<file path="src/rtl/uart_frame_rx_pkg.sv">
// uart_frame_pkg: shared state type, default header/frame constants and slot address helper
package uart_frame_pkg;
  typedef enum logic [1:0] {IDLE, HDR1, SLOT, PAYLOAD} state_t;
  localparam logic [7:0]  DEF_SYNC0       = 8'hA5;
  localparam logic [7:0]  DEF_SYNC1       = 8'h5A;
  localparam int unsigned DEF_FRAME_BYTES = 307200;
  localparam int unsigned DEF_NUM_SLOTS   = 4;
  localparam logic [22:0] DEF_BASE_ADDR   = 23'h100000;
  localparam int unsigned DEF_TIMEOUT_CYC = 20000;
  function automatic logic [22:0] slot_base(input logic [1:0] slot, input logic [22:0] base,
                                            input int unsigned frame_bytes);
    return base + 23'(32'(slot) * frame_bytes);
  endfunction
endpackage

</file>
<file path="src/rtl/uart_frame_rx_gap_timer.sv">
// uart_frame_rx_gap_timer: clearable saturating cycle counter with terminal-count flag
//   clk, rst : clock and synchronous active-high reset
//   i_clr    : clear the count this cycle
//   o_tc     : count has reached TIMEOUT_CYC (holds until cleared)
module uart_frame_rx_gap_timer #(
  parameter int unsigned TIMEOUT_CYC = 20000
) (
  input  logic clk,
  input  logic rst,
  input  logic i_clr,
  output logic o_tc
);
  localparam int W = $clog2(TIMEOUT_CYC + 1);
  logic [W-1:0] r_cnt;
  assign o_tc = r_cnt == W'(TIMEOUT_CYC);
  always_ff @(posedge clk) begin
    if (rst || i_clr) r_cnt <= '0;
    else if (!o_tc) r_cnt <= r_cnt + 1'b1;
  end
endmodule

</file>
<file path="src/rtl/uart_frame_rx.sv">
// uart_frame_rx: parses A5 5A <slot> headers and streams FRAME_BYTES payload bytes to an SDRAM write port
//   rx_data/rx_valid      : bytes from the UART receiver
//   wr_full               : write FIFO cannot take a word; a payload byte arriving then aborts the frame
//   wr_data/wr_valid      : payload write words {8'h00, byte}
//   wr_load/wr_base_addr  : reload pulse and base address of the selected slot
//   cur_slot, byte_count  : slot and payload progress of the current/last frame
//   busy, frame_done, frame_err, frames_rx : status for the display/processor side
module uart_frame_rx
  import uart_frame_pkg::*;
#(
  parameter int unsigned FRAME_BYTES = DEF_FRAME_BYTES,
  parameter logic [7:0]  SYNC0       = DEF_SYNC0,
  parameter logic [7:0]  SYNC1       = DEF_SYNC1,
  parameter int unsigned NUM_SLOTS   = DEF_NUM_SLOTS,
  parameter logic [22:0] BASE_ADDR   = DEF_BASE_ADDR,
  parameter int unsigned TIMEOUT_CYC = DEF_TIMEOUT_CYC
) (
  input  logic        clk,
  input  logic        rst,
  input  logic [7:0]  rx_data,
  input  logic        rx_valid,
  input  logic        wr_full,
  output logic [15:0] wr_data,
  output logic        wr_valid,
  output logic        wr_load,
  output logic [22:0] wr_base_addr,
  output logic [1:0]  cur_slot,
  output logic [18:0] byte_count,
  output logic        busy,
  output logic        frame_done,
  output logic        frame_err,
  output logic [7:0]  frames_rx
);
  state_t r_state, w_next;
  logic w_tc, w_load, w_wr, w_done, w_err;
  wire w_slot_ok = rx_data < 8'(NUM_SLOTS);
  wire w_last    = byte_count == 19'(FRAME_BYTES - 1);
  uart_frame_rx_gap_timer #(.TIMEOUT_CYC(TIMEOUT_CYC)) u_gap (
    .clk   (clk),
    .rst   (rst),
    .i_clr (rx_valid || r_state == IDLE),
    .o_tc  (w_tc)
  );
  always_ff @(posedge clk) begin
    if (rst) r_state <= IDLE;
    else r_state <= w_next;
  end
  always_comb begin
    w_next = r_state;
    w_load = 1'b0;
    w_wr   = 1'b0;
    w_done = 1'b0;
    w_err  = 1'b0;
    case (r_state)
      IDLE: w_next = (rx_valid && rx_data == SYNC0) ? HDR1 : IDLE;
      HDR1: if (rx_valid) w_next = rx_data == SYNC1 ? SLOT : rx_data == SYNC0 ? HDR1 : IDLE;
      SLOT: if (rx_valid) begin
        w_load = w_slot_ok;
        w_err  = !w_slot_ok;
        w_next = w_slot_ok ? PAYLOAD : IDLE;
      end
      PAYLOAD: if (rx_valid) begin
        w_wr   = !wr_full;
        w_err  = wr_full;
        w_done = !wr_full && w_last;
        w_next = (wr_full || w_last) ? IDLE : PAYLOAD;
      end
      default: w_next = IDLE;
    endcase
    // a byte arriving on the limit cycle wins, so the timeout only fires on a quiet cycle
    if (r_state != IDLE && !rx_valid && w_tc) begin
      w_err  = 1'b1;
      w_next = IDLE;
    end
  end
  always_ff @(posedge clk) begin
    if (rst) begin
      wr_data      <= '0;
      wr_valid     <= 1'b0;
      wr_load      <= 1'b0;
      wr_base_addr <= BASE_ADDR;
      cur_slot     <= '0;
      byte_count   <= '0;
      busy         <= 1'b0;
      frame_done   <= 1'b0;
      frame_err    <= 1'b0;
      frames_rx    <= '0;
    end else begin
      wr_valid   <= w_wr;
      wr_load    <= w_load;
      frame_done <= w_done;
      frame_err  <= w_err;
      busy       <= w_next != IDLE;
      if (w_wr) wr_data <= {8'h00, rx_data};
      if (w_load) begin
        cur_slot     <= rx_data[1:0];
        wr_base_addr <= slot_base(rx_data[1:0], BASE_ADDR, FRAME_BYTES);
        byte_count   <= '0;
      end else if (w_wr) byte_count <= byte_count + 19'd1;
      if (w_done) frames_rx <= frames_rx + 8'd1;
    end
  end
endmodule

</file>
<file path="config.mk">
export PLATFORM = asap7
export DESIGN_NAME = uart_frame_rx
export DESIGN_NICKNAME = d
export VERILOG_FILES = /design/src/rtl/uart_frame_rx_pkg.sv /design/src/rtl/uart_frame_rx_gap_timer.sv /design/src/rtl/uart_frame_rx.sv
export SDC_FILE = /design/constraint.sdc
export NUM_CORES = 1
export LEC_CHECK = 0
export ABC_AREA = 1
export BUFFER_PORTS_ARGS = -buffer_cell BUFx2_ASAP7_75t_R
export CORE_UTILIZATION = 43
export CORNER = TC
export CTS_CLUSTER_DIAMETER = 30
export DETAILED_ROUTE_END_ITERATION = 10
export GPL_TIMING_DRIVEN = 0
export PLACE_DENSITY = 0.64
export SLEW_MARGIN = 30
export SYNTH_ARGS = -nofsm -noshare
export SYNTH_HDL_FRONTEND = slang
export SYNTH_SLANG_ARGS = --single-unit
</file>
<file path="constraint.sdc">
# times in ps, capacitances in fF
create_clock -name clk -period 454 [get_ports clk]
set_input_delay 0 -clock clk [delete_from_list [all_inputs] [get_ports clk]]
set_output_delay 0 -clock clk [all_outputs]
set_load 2 [all_outputs]
</file>
==> metrics.md, run 1 <==
| Metric | Value |
|---|---|
| Result of the run | `completed` |
| Final period demand of the worst path | `292 ps` |
| Number of iterations in the first detailed-routing pass | `3` |
| IO Pins | `85` |
| Average via count per standard cell | `5.62` |
| Floorplan Core Area | `118 um2` |
| Post-synthesis instance area | `52.1 um2` |
| CP max-delay cell | `DFFHQNx1_ASAP7_75t_R` |
| Arrival time at the worst endpoint | `342 ps` |
| Full die area | `169 um2` |
| First DRT Iteration DRCs | `35` |
| Maximum clock path buffer count | `2` |
| Number of clock sinks | `63` |
| Signed area change from the synthesized netlist to the final layout | `20.8%` |
| DRC violations left | `0` |
| Average cell area after synthesis | `0.117 um2` |
| Achievable Freq | `3420 MHz` |
| Level count of the clock H-tree | `3` |
| Worst endpoint required time | `503 ps` |
| Initial Utilization | `44.0%` |
| Total Neg Setup Slack | `0 ps` |
| Final-report setup violation count | `0` |
| Post-route ant nets | `0` |
| First-pass GRT wire length | `1590 um` |
| Synthesis-stage register bit count | `63` |
| Quantity of gates resized following cts | `0` |
| Setup repair after global routing missed its margin | `false` |
| Tcrit/Tclk final | `64.4%` |
| TritonCTS clock tree | `done` |
| Actual transition at the worst max-transition pin | `67.9 ps` |
| Detailed-route via count | `3628` |
| Die Ht | `13.0 um` |
| Area used by multi-input combinational logic | `27.4 um2` |
| Number of endpoints with negative hold slack in the final report | `0` |
| Fin util | `53.2%` |
| Max transition margin | `78.8%` |
| GR M3 Demand/Resource | `13.6%` |
| Total power divided by cell area | `4670 mW/mm2` |
| Sequential cell area | `18.4 um2` |
| Die Span X | `13.0 um` |
| Share of power burned in combinational logic | `6.4%` |
| Routed wire length | `932 um` |
| Routability cong. | `0.518` |
| Number of fillers in the final layout | `684` |
| CTS clock-pin slew for the worst setup and hold paths | `20 ps` |
| Largest net degree at the start of global routing | `11` |
| Antenna Cells | `0` |
| Most common flop cell mapped by yosys | `DFFHQNx1_ASAP7_75t_R` |
| Unique cell type count in the Yosys netlist | `31` |
| Sw frac | `22.2%` |
| Net switching power | `0.0655 mW` |
| Seq/Total Area, Yosys | `35.2%` |
| Via count of the first global-routing pass | `3615` |
| GR Util All Layers | `7.24%` |
| Number of standard cells after synthesis | `447` |
| Worst path cell trace | `INVx2 -> NAND2x1 -> NOR3x2 -> NOR2x2 -> BUFx4f -> AO22x2 -> BUFx2` |
| Number of input and output port buffers inserted | `61` |
| Global-route congestion overflow total | `0` |
| Worst hold path class | `in -> reg` |
| Average wire per standard cell | `1.44 um` |
| Int Pwr | `0.229 mW` |
| IR Drop Worst-Case VDD | `2.02 mV` |
| Largest delay share family, worst path | `simple AND/OR/NAND/NOR gates` |
| Asr flop ratio synth | `0%` |
| Leakage | `59.5 nW` |
| Crit-path max FO | `10` |
| Power share of the clock group | `38.0%` |
| Worst setup EP type | `flop` |
| Final setup slack of the worst path | `162 ps` |
| Clock root buffer | `BUFx4_ASAP7_75t_R` |
| Number of buffers and inverters on the critical path | `3` |
| Biggest cell delay along the critical path | `74 ps` |
| Sequential group share of total power | `55.6%` |
| Top cell type by total area after synthesis | `DFFHQNx1_ASAP7_75t_R` |
| M2 capacity usage during global routing | `16.0%` |
| Hold Worst Slack | `1.49 ps` |
| Main area contributors after synthesis | `DFFHQNx1_ASAP7_75t_R, NAND2x1_ASAP7_75t_R, NOR2x1_ASAP7_75t_R` |
| Number of warnings printed during yosys synthesis | `1` |
| Number of max-slew violations in the final report | `0` |
| Placement-stage worst setup slack | `173 ps` |
| Clock network latency to the later pin of the worst-skew pair | `61 ps` |
| Top Usage Layer GRT | `M2` |
| Clock buffers created by TritonCTS | `9` |
| Max-cap viol count | `0` |
| Fraction of layout cells with a size suffix above 1 | `36.7%` |
| Row Count | `40` |
| Crit Path Category | `reg -> reg` |
| Skew final | `3.79 ps` |
| Kind of start point of the critical path | `flop` |
| M4 usage in global routing | `3.40%` |
| Net count of the finished layout | `574` |
| Post-detailed-placement half-perimeter wirelength | `740 um` |
| Share of Yosys cell area claimed by the top area cell type | `35.2%` |
==> layer usage <==
layer | vias up | wire, um
M1 | 1569 | -
M2 | 1843 | 387
M3 | 159 | 420
M4 | 57 | 80
M5 | 0 | 43
M6 | 0 | 0
M7 | - | 0
==> final cells by class <==
cell class              instances  share of cell area (%)
plain buffers                  35                    4.14
clock buffers                  15                    2.43
inverters                      83                    5.88
multi-input cells             264                    43.5
flip-flops and latches         63                    29.2
well taps                      80                    3.70
tie cells                      23                    1.60
repair buffers                 83                    9.61
==> cell families after synthesis <==
family	after synthesis	synth area share, %
other	2	0.168
XOR/XNOR	7	2.15
buffers and inverters	118	12.1
AND/OR/NAND/NOR	176	33.9
AO/OA/AOI/OAI	81	16.4
flip-flops	63	35.2
==> placed cells by master (no fill, tap or decap), drive strengths merged <==
master	count
NOR3	7
AOI21	22
TIEHI	1
OR4	1
OR3	2
DFFHQN	63
OA211	1
NAND2	57
AND2	23
TIELO	22
OA21	22
NAND3	4
OAI21	11
AND5	1
AND4	7
BUF	133
XOR2	7
AO21	22
AND3	25
INV	83
NOR2	49
AO22	3
==> synth_stat cells (all sizes together), types with 2 or more instances <==
| cell type | count |
|---|---|
| NAND2 | 57 |
| DFFHQN | 63 |
| NAND3 | 4 |
| AND2 | 23 |
| AND3 | 25 |
| AOI21 | 22 |
| NOR2 | 49 |
| BUF | 35 |
| OR3 | 2 |
| NOR3 | 7 |
| AO22 | 3 |
| AND4 | 7 |
| AO21 | 22 |
| OA21 | 22 |
| XOR2 | 7 |
| INV | 83 |
| OAI21 | 11 |
==> sequential cells by signal, indices dropped and copies added, names as in the netlist, 2 cells and up <==
| name | count |
|---|---|
| wr_data | 8 |
| byte_count | 19 |
| frames_rx | 8 |
| wr_base_addr | 5 |
| r_state | 2 |
| u_gap.r_cnt | 15 |
==> power groups by stage <==
stage	clock network [mW]	logic, mW	registers [mW]
5_1_grt	0.119	0.0201	0.163
3_3_place_gp	0	0.0162	0.170
4_1_cts	0.114	0.0189	0.164
6_report	0.112	0.0190	0.164
3_5_place_dp	0	0.0162	0.170
2_1_floorplan	0	0.0119	0.170
==> final timing paths <==
kind,from,end,slack (ps),depth (start not counted)
setup / recovery,r_state[1],cur_slot[0],162,7
hold / removal,rx_data[0],wr_base_addr[17],1,4
setup reg to reg,r_state[1],cur_slot[0],162,7
hold reg to reg,u_gap.r_cnt[13],u_gap.r_cnt[13],58,1
==> metrics by stage <==
step / std cells / area [um2] / total power, mW
after CTS: 646 / 63.0 / 0.297
after global routing: 646 / 63.0 / 0.303
after detailed placement: 609 / 59.8 / 0.186
after floorplan: 468 / 53.1 / 0.182
final: 646 / 63.0 / 0.294
after global placement: 609 / 59.8 / 0.186
==> worst min-delay path, stage by stage <==
cell and delay [ps]:
BUFx2_ASAP7_75t_R 15, BUFx2_ASAP7_75t_R 20, BUFx2_ASAP7_75t_R 21, AO21x1_ASAP7_75t_R 21
==> repair_timing <==
item	4_1_cts	5_1_grt
hold buffers	22	0
hold endpoints to repair	30	0
setup buffers	0	0
No activity file was read; power rests on OpenSTA's default activity.
==> run 2, diff against run 1 <==
==> constraint.sdc (replaced) <==
# times in ps, capacitances in fF
create_clock -name clk -period 270 [get_ports clk]
set_input_delay 0 -clock clk [delete_from_list [all_inputs] [get_ports clk]]
set_output_delay 0 -clock clk [all_outputs]
set_load 2 [all_outputs]
==> run 2 against run 1 <==
  * Wire length increased by 2.4%
  * Largest power group unchanged
  * Worst hold slack got worse by 1.3 ps
  * Sequential share of layout area fell by 0.52 points
  * Count of clock-buffer cells in the layout stayed put
  * Sequential power increased by 68%
  * Global-route usage is 0.093 points higher
  * Register-to-register slack got worse by 150 ps
  * Worst setup slack worse by 150 ps
  * Flip-flop and latch count did not move
  * Non-clock buffer count grew 13
  * Maximum frequency increased by 12%
  * Die area unchanged
  * Critical path type unchanged
==> metrics.md, run 2 (synthesis results as in run 1) <==
| Metric | Value |
|---|---|
| Worst setup EP type | `flop` |
| Full die area | `169 um2` |
| Average wire per standard cell | `1.45 um` |
| Level count of the clock H-tree | `3` |
| Clock network latency to the later pin of the worst-skew pair | `61 ps` |
| Average via count per standard cell | `5.64` |
| Global-route congestion overflow total | `0` |
| Sw frac | `22.4%` |
| Routability cong. | `0.518` |
| Biggest register | `byte_count` |
| Placement-stage worst setup slack | `-10.6 ps` |
| Detailed-route via count | `3720` |
| Worst endpoint required time | `318 ps` |
| M2 WL | `389 um` |
| CP max-delay cell | `DFFHQNx2_ASAP7_75t_R` |
| First DRT Iteration DRCs | `32` |
| Die Span X | `13.0 um` |
| Arrival time at the worst endpoint | `310 ps` |
| Placed cell count | `609` |
| Net switching power | `0.111 mW` |
| Largest net degree at the start of global routing | `11` |
| Number of endpoints with negative hold slack in the final report | `0` |
| Registers with the highest flip-flop counts | `byte_count x19, u_gap.r_cnt x15` |
| Power share of the clock group | `38.0%` |
| Number of fillers in the final layout | `687` |
| Initial Utilization | `44.0%` |
| Number of flip-flops under the largest register name | `19` |
| Share of power burned in combinational logic | `6.7%` |
| Number of max-slew violations in the final report | `0` |
| Max transition margin | `78.4%` |
| Total Neg Setup Slack | `0 ps` |
| Antenna Cells | `0` |
| Area used by multi-input combinational logic | `27.4 um2` |
| Max-cap viol count | `0` |
| M3 WL | `436 um` |
| Total power divided by cell area | `7740 mW/mm2` |
| Fraction of layout cells with a size suffix above 1 | `38.7%` |
| Net count of the finished layout | `587` |
| Biggest cell delay along the critical path | `75 ps` |
| Tcrit/Tclk final | `96.8%` |
| Worst hold path class | `in -> reg` |
| Result of the run | `completed` |
| Routed wire length | `954 um` |
| Achievable Freq | `3830 MHz` |
| DRC violations left | `0` |
| Skew final | `3.93 ps` |
| CTS clock-pin slew for the worst setup and hold paths | `19 ps` |
| Int Pwr | `0.386 mW` |
| Post-detailed-placement half-perimeter wirelength | `740 um` |
| Count of non-filler cells in the finished layout | `659` |
| Final setup slack of the worst path | `8.75 ps` |
| Kind of start point of the critical path | `flop` |
| Final period demand of the worst path | `261 ps` |
| GR Util All Layers | `7.34%` |
| Worst path cell trace | `NOR2x2 -> NAND2x2 -> NOR2x2 -> NAND2x1 -> NOR2x1 -> NAND2x1 -> AO21x1 -> NOR2x1` |
| Wire length on M4 | `85 um` |
| TritonCTS clock tree | `done` |
| First-pass GRT wire length | `1600 um` |
| Number of clock sinks | `63` |
| Floorplan Core Area | `118 um2` |
| Die Ht | `13.0 um` |
| Crit-path max FO | `7` |
| Row Count | `40` |
| Sequential group share of total power | `55.3%` |
| Final-report setup violation count | `0` |
| Maximum clock path buffer count | `2` |
| Actual transition at the worst max-transition pin | `69.2 ps` |
| Leakage | `62.3 nW` |
| Number of input and output port buffers inserted | `61` |
| Clock buffers created by TritonCTS | `9` |
| Largest delay share family, worst path | `simple AND/OR/NAND/NOR gates` |
| Crit Path Category | `reg -> reg` |
| Setup repair after global routing missed its margin | `true` |
| Signed area change from the synthesized netlist to the final layout | `23.3%` |
| Number of buffers and inverters on the critical path | `0` |
| Sequential cell area | `18.4 um2` |
| Post-route ant nets | `0` |
| Via count of the first global-routing pass | `3650` |
| Number of iterations in the first detailed-routing pass | `3` |
| Leading cell type in the layout, fill and taps excluded | `BUFx2_ASAP7_75t_R` |
| IR Drop Worst-Case VDD | `3.46 mV` |
| Clock root buffer | `BUFx4_ASAP7_75t_R` |
| Commonest non-fill, non-tap cells in the layout | `BUFx2_ASAP7_75t_R, INVx1_ASAP7_75t_R, DFFHQNx1_ASAP7_75t_R` |
| IO Pins | `85` |
| Fin util | `54.3%` |
-- run 2: changes by cell type in the layout (fill, tap and decap cells not counted) --
cell,before,now
BUFx3_ASAP7_75t_R,1,12
DFFHQNx2_ASAP7_75t_R,0,3
DFFHQNx1_ASAP7_75t_R,63,60
BUFx6f_ASAP7_75t_R,0,2
-- run 2: final timing paths --
check | endpoint | slack [ps] | from | cells after the start
max | byte_count[4] | 9 | r_state[1] | 8
min | r_state[1] | 0.2 | rx_valid | 5
max reg2reg | byte_count[4] | 9 | r_state[1] | 8
min reg2reg | u_gap.r_cnt[13] | 58 | u_gap.r_cnt[13] | 1
-- run 2: worst register-to-register path: cells and delay by family, from the launching register on --
kind	cells	stage delay, ps
flip-flops	1	75
AND/OR/NAND/NOR	7	148
AO/OA/AOI/OAI	1	26
-- run 2: area by class of cell --
cell class                      instances  area share (%)
Multi-Input combinational cell        264            42.6
Inverter                               83            5.76
Clock buffer                           15            2.38
Buffer                                 34            3.95
Tie cell                               23            1.57
Tap cell                               80            3.63
Timing Repair Buffer                   97            11.5
Sequential cell                        63            28.7
-- run 2: stage by stage --
| stage | power, mW | hold WS (ps) | area [um2] |
|---|---|---|---|
| global placement | 0.314 | 31.3 | 59.8 |
| CTS | 0.501 | 1.19 | 63.4 |
| finish | 0.497 | 0.216 | 64.3 |
| detailed placement | 0.314 | 31.4 | 59.8 |
| global route | 0.511 | 0.293 | 64.3 |
| floorplan | 0.306 | 6.62 | 53.1 |
-- run 2: power groups by stage --
stage	clock network, mW	logic [mW]	registers, mW
after global routing	0.201	0.0355	0.275
after CTS	0.192	0.0333	0.275
after floorplan	0	0.0201	0.286
final	0.189	0.0335	0.275
after global placement	0	0.0273	0.286
after detailed placement	0	0.0273	0.286
-- run 2: routing by layer --
| metal | vias up | global-route usage [%] | share of wire (%) |
|---|---|---|---|
| M1 | 1595 | - | - |
| M6 | 0 | 0 | 0 |
| M2 | 1895 | 16.2 | 41 |
| M4 | 57 | 3.42 | 8.9 |
| M3 | 173 | 13.9 | 46 |
| M5 | 0 | 2.64 | 4.4 |
| M7 | - | 0 | 0 |
-- run 2: what timing repair did --
| action | in CTS | in global routing |
|---|---|---|
| pin swaps | 1 | 3 |
| setup buffers | 3 | 10 |
| gates resized for setup | 1 | 2 |
| cloned | 0 | 0 |
| hold buffers | 23 | 0 |
| endpoints found under the setup margin | 17 | 29 |
| hold endpoints to repair | 30 | 0 |
==> run 3, diff against run 2 <==
--- a/config.mk
+++ b/config.mk
@@ -5,14 +5,15 @@
 export SDC_FILE = /design/constraint.sdc
 export NUM_CORES = 1
 export LEC_CHECK = 0
-export ABC_AREA = 1
+export ABC_AREA = 0
 export BUFFER_PORTS_ARGS = -buffer_cell BUFx2_ASAP7_75t_R
 export CORE_UTILIZATION = 43
 export CORNER = TC
 export CTS_CLUSTER_DIAMETER = 30
 export DETAILED_ROUTE_END_ITERATION = 10
 export GPL_TIMING_DRIVEN = 0
-export PLACE_DENSITY = 0.64
+export PLACE_DENSITY = 0.65
+export RECOVER_POWER = 50
 export SLEW_MARGIN = 30
 export SYNTH_ARGS = -nofsm -noshare
 export SYNTH_HDL_FRONTEND = slang
==> run 3 against run 2 <==
  * Highest routed layer unchanged
  * Cell count decreased by 10%
  * Sequential share of layout area increased by 2.6 points
  * The run now ends with setup timing unresolved
  * Worst setup slack got worse by 34 ps
  * Via count decreased by 7.6%
  * Register-to-register slack got worse by 34 ps
==> metrics.md, run 3 <==
| Metric | Value |
|---|---|
| Post-synthesis share of cell area spent on and, or, nand and nor gates | `29.8%` |
| Achievable Freq | `3390 MHz` |
| Row Count | `37` |
| Total power divided by cell area | `8420 mW/mm2` |
| Detailed-route via count | `3437` |
| Adder-cell share of the synthesized area | `0%` |
| Routed wire length | `883 um` |
| M3 WL | `406 um` |
| Failing checks | `setup timing` |
| Leakage | `62.2 nW` |
| Number of flip-flops under the largest register name | `19` |
| Max-cap viol count | `0` |
| Post-route ant nets | `0` |
| Total Neg Setup Slack | `-306 ps` |
| Crit Path Category | `reg -> reg` |
| GR Util All Layers | `7.07%` |
| Max transition margin | `81.1%` |
| Hold Worst Slack | `3.24 ps` |
| Share of power burned in combinational logic | `6.0%` |
| Asr flop ratio synth | `0%` |
| Actual transition at the worst max-transition pin | `60.5 ps` |
| Number of endpoints with negative hold slack in the final report | `0` |
| First DRT Iteration DRCs | `44` |
| Cell with the most instances after synthesis | `DFFHQNx1_ASAP7_75t_R` |
| Top cell type by total area after synthesis | `DFFHQNx1_ASAP7_75t_R` |
| Fin util | `57.7%` |
| Net switching power | `0.113 mW` |
| Post-synthesis instance area | `45.3 um2` |
| Post-detailed-placement half-perimeter wirelength | `638 um` |
| Worst setup EP type | `flop` |
| Power share of the clock group | `38.7%` |
| IO Pins | `85` |
| Die Ht | `12.3 um` |
| Overall power after layout | `0.496 mW` |
| Int Pwr | `0.382 mW` |
| Number of iterations in the first detailed-routing pass | `4` |
| Kind of start point of the critical path | `flop` |
| Leading cell type in the layout, fill and taps excluded | `BUFx2_ASAP7_75t_R` |
| Registers with the highest flip-flop counts | `byte_count x19, u_gap.r_cnt x15` |
| Placed cell area | `52.8 um2` |
| Average cell area after synthesis | `0.124 um2` |
| First-pass GRT wire length | `1410 um` |
| Largest net degree at the start of global routing | `11` |
| Average wire per standard cell | `1.50 um` |
| M2 WL | `342 um` |
| Number of warnings printed during yosys synthesis | `1` |
| Routability cong. | `0.545` |
| Full die area | `151 um2` |
| Final period demand of the worst path | `295 ps` |
| Area of all placed cells without fillers | `58.9 um2` |
| Floorplan Core Area | `102 um2` |
| Count of non-filler cells in the finished layout | `590` |
| Via count of the first global-routing pass | `3269` |
| Signed area change from the synthesized netlist to the final layout | `29.8%` |
| Sequential group share of total power | `55.3%` |
| Leading post-synthesis cells by instance count | `DFFHQNx1_ASAP7_75t_R, INVx1_ASAP7_75t_R, BUFx2_ASAP7_75t_R` |
| Commonest non-fill, non-tap cells in the layout | `BUFx2_ASAP7_75t_R, DFFHQNx1_ASAP7_75t_R, INVx1_ASAP7_75t_R` |
| Synthesis-stage register bit count | `63` |
| Most common flop cell mapped by yosys | `DFFHQNx1_ASAP7_75t_R` |
| Number of input and output port buffers inserted | `59` |
| Share of Yosys cell area claimed by the top area cell type | `40.5%` |
| Crit-path max FO | `8` |
| Number of standard cells after synthesis | `366` |
| DRC violations left | `0` |
| Seq/Total Area, Yosys | `40.5%` |
| Clock root buffer | `BUFx2_ASAP7_75t_R` |
| Placement-stage worst setup slack | `-46.1 ps` |
| Initial Utilization | `44.5%` |
| Clock buffers created by TritonCTS | `9` |
| Tcrit/Tclk final | `109%` |
| Average via count per standard cell | `5.83` |
| Skew final | `6.61 ps` |
| Fraction of layout cells with a size suffix above 1 | `47.3%` |
| Clock network latency to the later pin of the worst-skew pair | `62 ps` |
| Wire length on M4 | `92 um` |
| Result of the run | `finished, violations left` |
| Arrival time at the worst endpoint | `343 ps` |
| Sw frac | `22.8%` |
| Area share of xor/xnor cells in the synthesized design | `4.63%` |
| CTS clock-pin slew for the worst setup and hold paths | `34 ps` |
| Main area contributors after synthesis | `DFFHQNx1_ASAP7_75t_R, BUFx2_ASAP7_75t_R, INVx1_ASAP7_75t_R` |
| IR Drop Worst-Case VDD | `3.36 mV` |
| Number of max-slew violations in the final report | `0` |
| Combinational family with the most area after synthesis | `simple AND/OR/NAND/NOR gates` |
| Unique cell type count in the Yosys netlist | `32` |
| Biggest register | `byte_count` |
| Level count of the clock H-tree | `3` |
| Area fraction in compound gates after synthesis | `12.8%` |
| Setup repair after global routing missed its margin | `true` |
| Number of clock sinks | `63` |
| Worst endpoint required time | `318 ps` |
| Maximum clock path buffer count | `2` |
| Final setup slack of the worst path | `-25.2 ps` |
| Net count of the finished layout | `523` |
| Global-route congestion overflow total | `0` |
| TritonCTS clock tree | `done` |
| Final-report setup violation count | `22` |
| Die Span X | `12.3 um` |
| Antenna Cells | `0` |
| Placed cell count | `520` |
| Worst hold path class | `in -> reg` |
## run 3: cell types whose count changed in the layout (fill, tap and decap cells not counted), moves of 11 or more
cell	previous run	this run
AO21x1_ASAP7_75t_R	22	2
AOI21x1_ASAP7_75t_R	22	4
BUFx2_ASAP7_75t_R	120	135
BUFx3_ASAP7_75t_R	12	26
INVx1_ASAP7_75t_R	79	56
NAND2x1_ASAP7_75t_R	52	27
NOR2x1_ASAP7_75t_R	43	7
OA211x2_ASAP7_75t_R	1	18
OA21x2_ASAP7_75t_R	22	5
OR2x2_ASAP7_75t_R	0	13
OR3x1_ASAP7_75t_R	2	20
OR4x1_ASAP7_75t_R	1	13
OR5x1_ASAP7_75t_R	0	11
## run 3: worst max-delay path, stage by stage (launching register included)
cell and delay, ps:
DFFHQNx1_ASAP7_75t_R 60, OR3x1_ASAP7_75t_R 33, OR5x1_ASAP7_75t_R 66, BUFx6f_ASAP7_75t_R 31
OR4x2_ASAP7_75t_R 49, NAND2x1_ASAP7_75t_R 14, AND3x1_ASAP7_75t_R 26
## run 3: power by group through the flow
stage	Sequential [mW]	Clock (mW)	Combinational, mW
final	0.274	0.192	0.0300
after global routing	0.274	0.203	0.0317
after CTS	0.274	0.194	0.0291
after detailed placement	0.286	0	0.0235
after global placement	0.286	0	0.0235
after floorplan	0.286	0	0.0180
## run 3: area by class of cell
class	instances	area, um2
Fill cell	608	43.1
Multi-Input combinational cell	205	21.6
Sequential cell	63	18.4
Timing Repair Buffer	113	8.59
Buffer	39	3.02
Inverter	57	2.52
Tap cell	74	2.16
Clock buffer	15	1.53
Tie cell	23	1.01
Clock inverter	1	0.0729
## run 3: cell families (layout without fill, tap and decap cells)
family	count (synthesis)	in the layout
other	2	23
AND/OR/NAND/NOR	145	145
XOR/XNOR	13	13
AO/OA/AOI/OAI	47	47
buffers and inverters	96	225
flip-flops	63	63
## run 3: worst paths after layout
kind	from	end	slack [ps]	cells past startpoint
min	rx_valid	u_gap.r_cnt[8]	3	4
max reg2reg	byte_count[1]	frames_rx[0]	-25	6
min reg2reg	u_gap.r_cnt[11]	u_gap.r_cnt[11]	65	2
max	byte_count[1]	frames_rx[0]	-25	6
## run 3: timing repair
action	in CTS	in global routing
endpoints found under the setup margin	29	25
pin swaps	13	11
hold buffers	22	2
setup buffers	23	7
gates resized for setup	5	0
endpoints found under the hold margin	24	2
## run 3: layer usage
metal	vias up	GRT usage [%]	part of all wire, %
M1	1463	-	-
M2	1730	15.4	39
M3	191	13.4	46
M4	53	2.55	10
M5	0	3.49	4.8
M6	0	0	0
M7	-	0	0
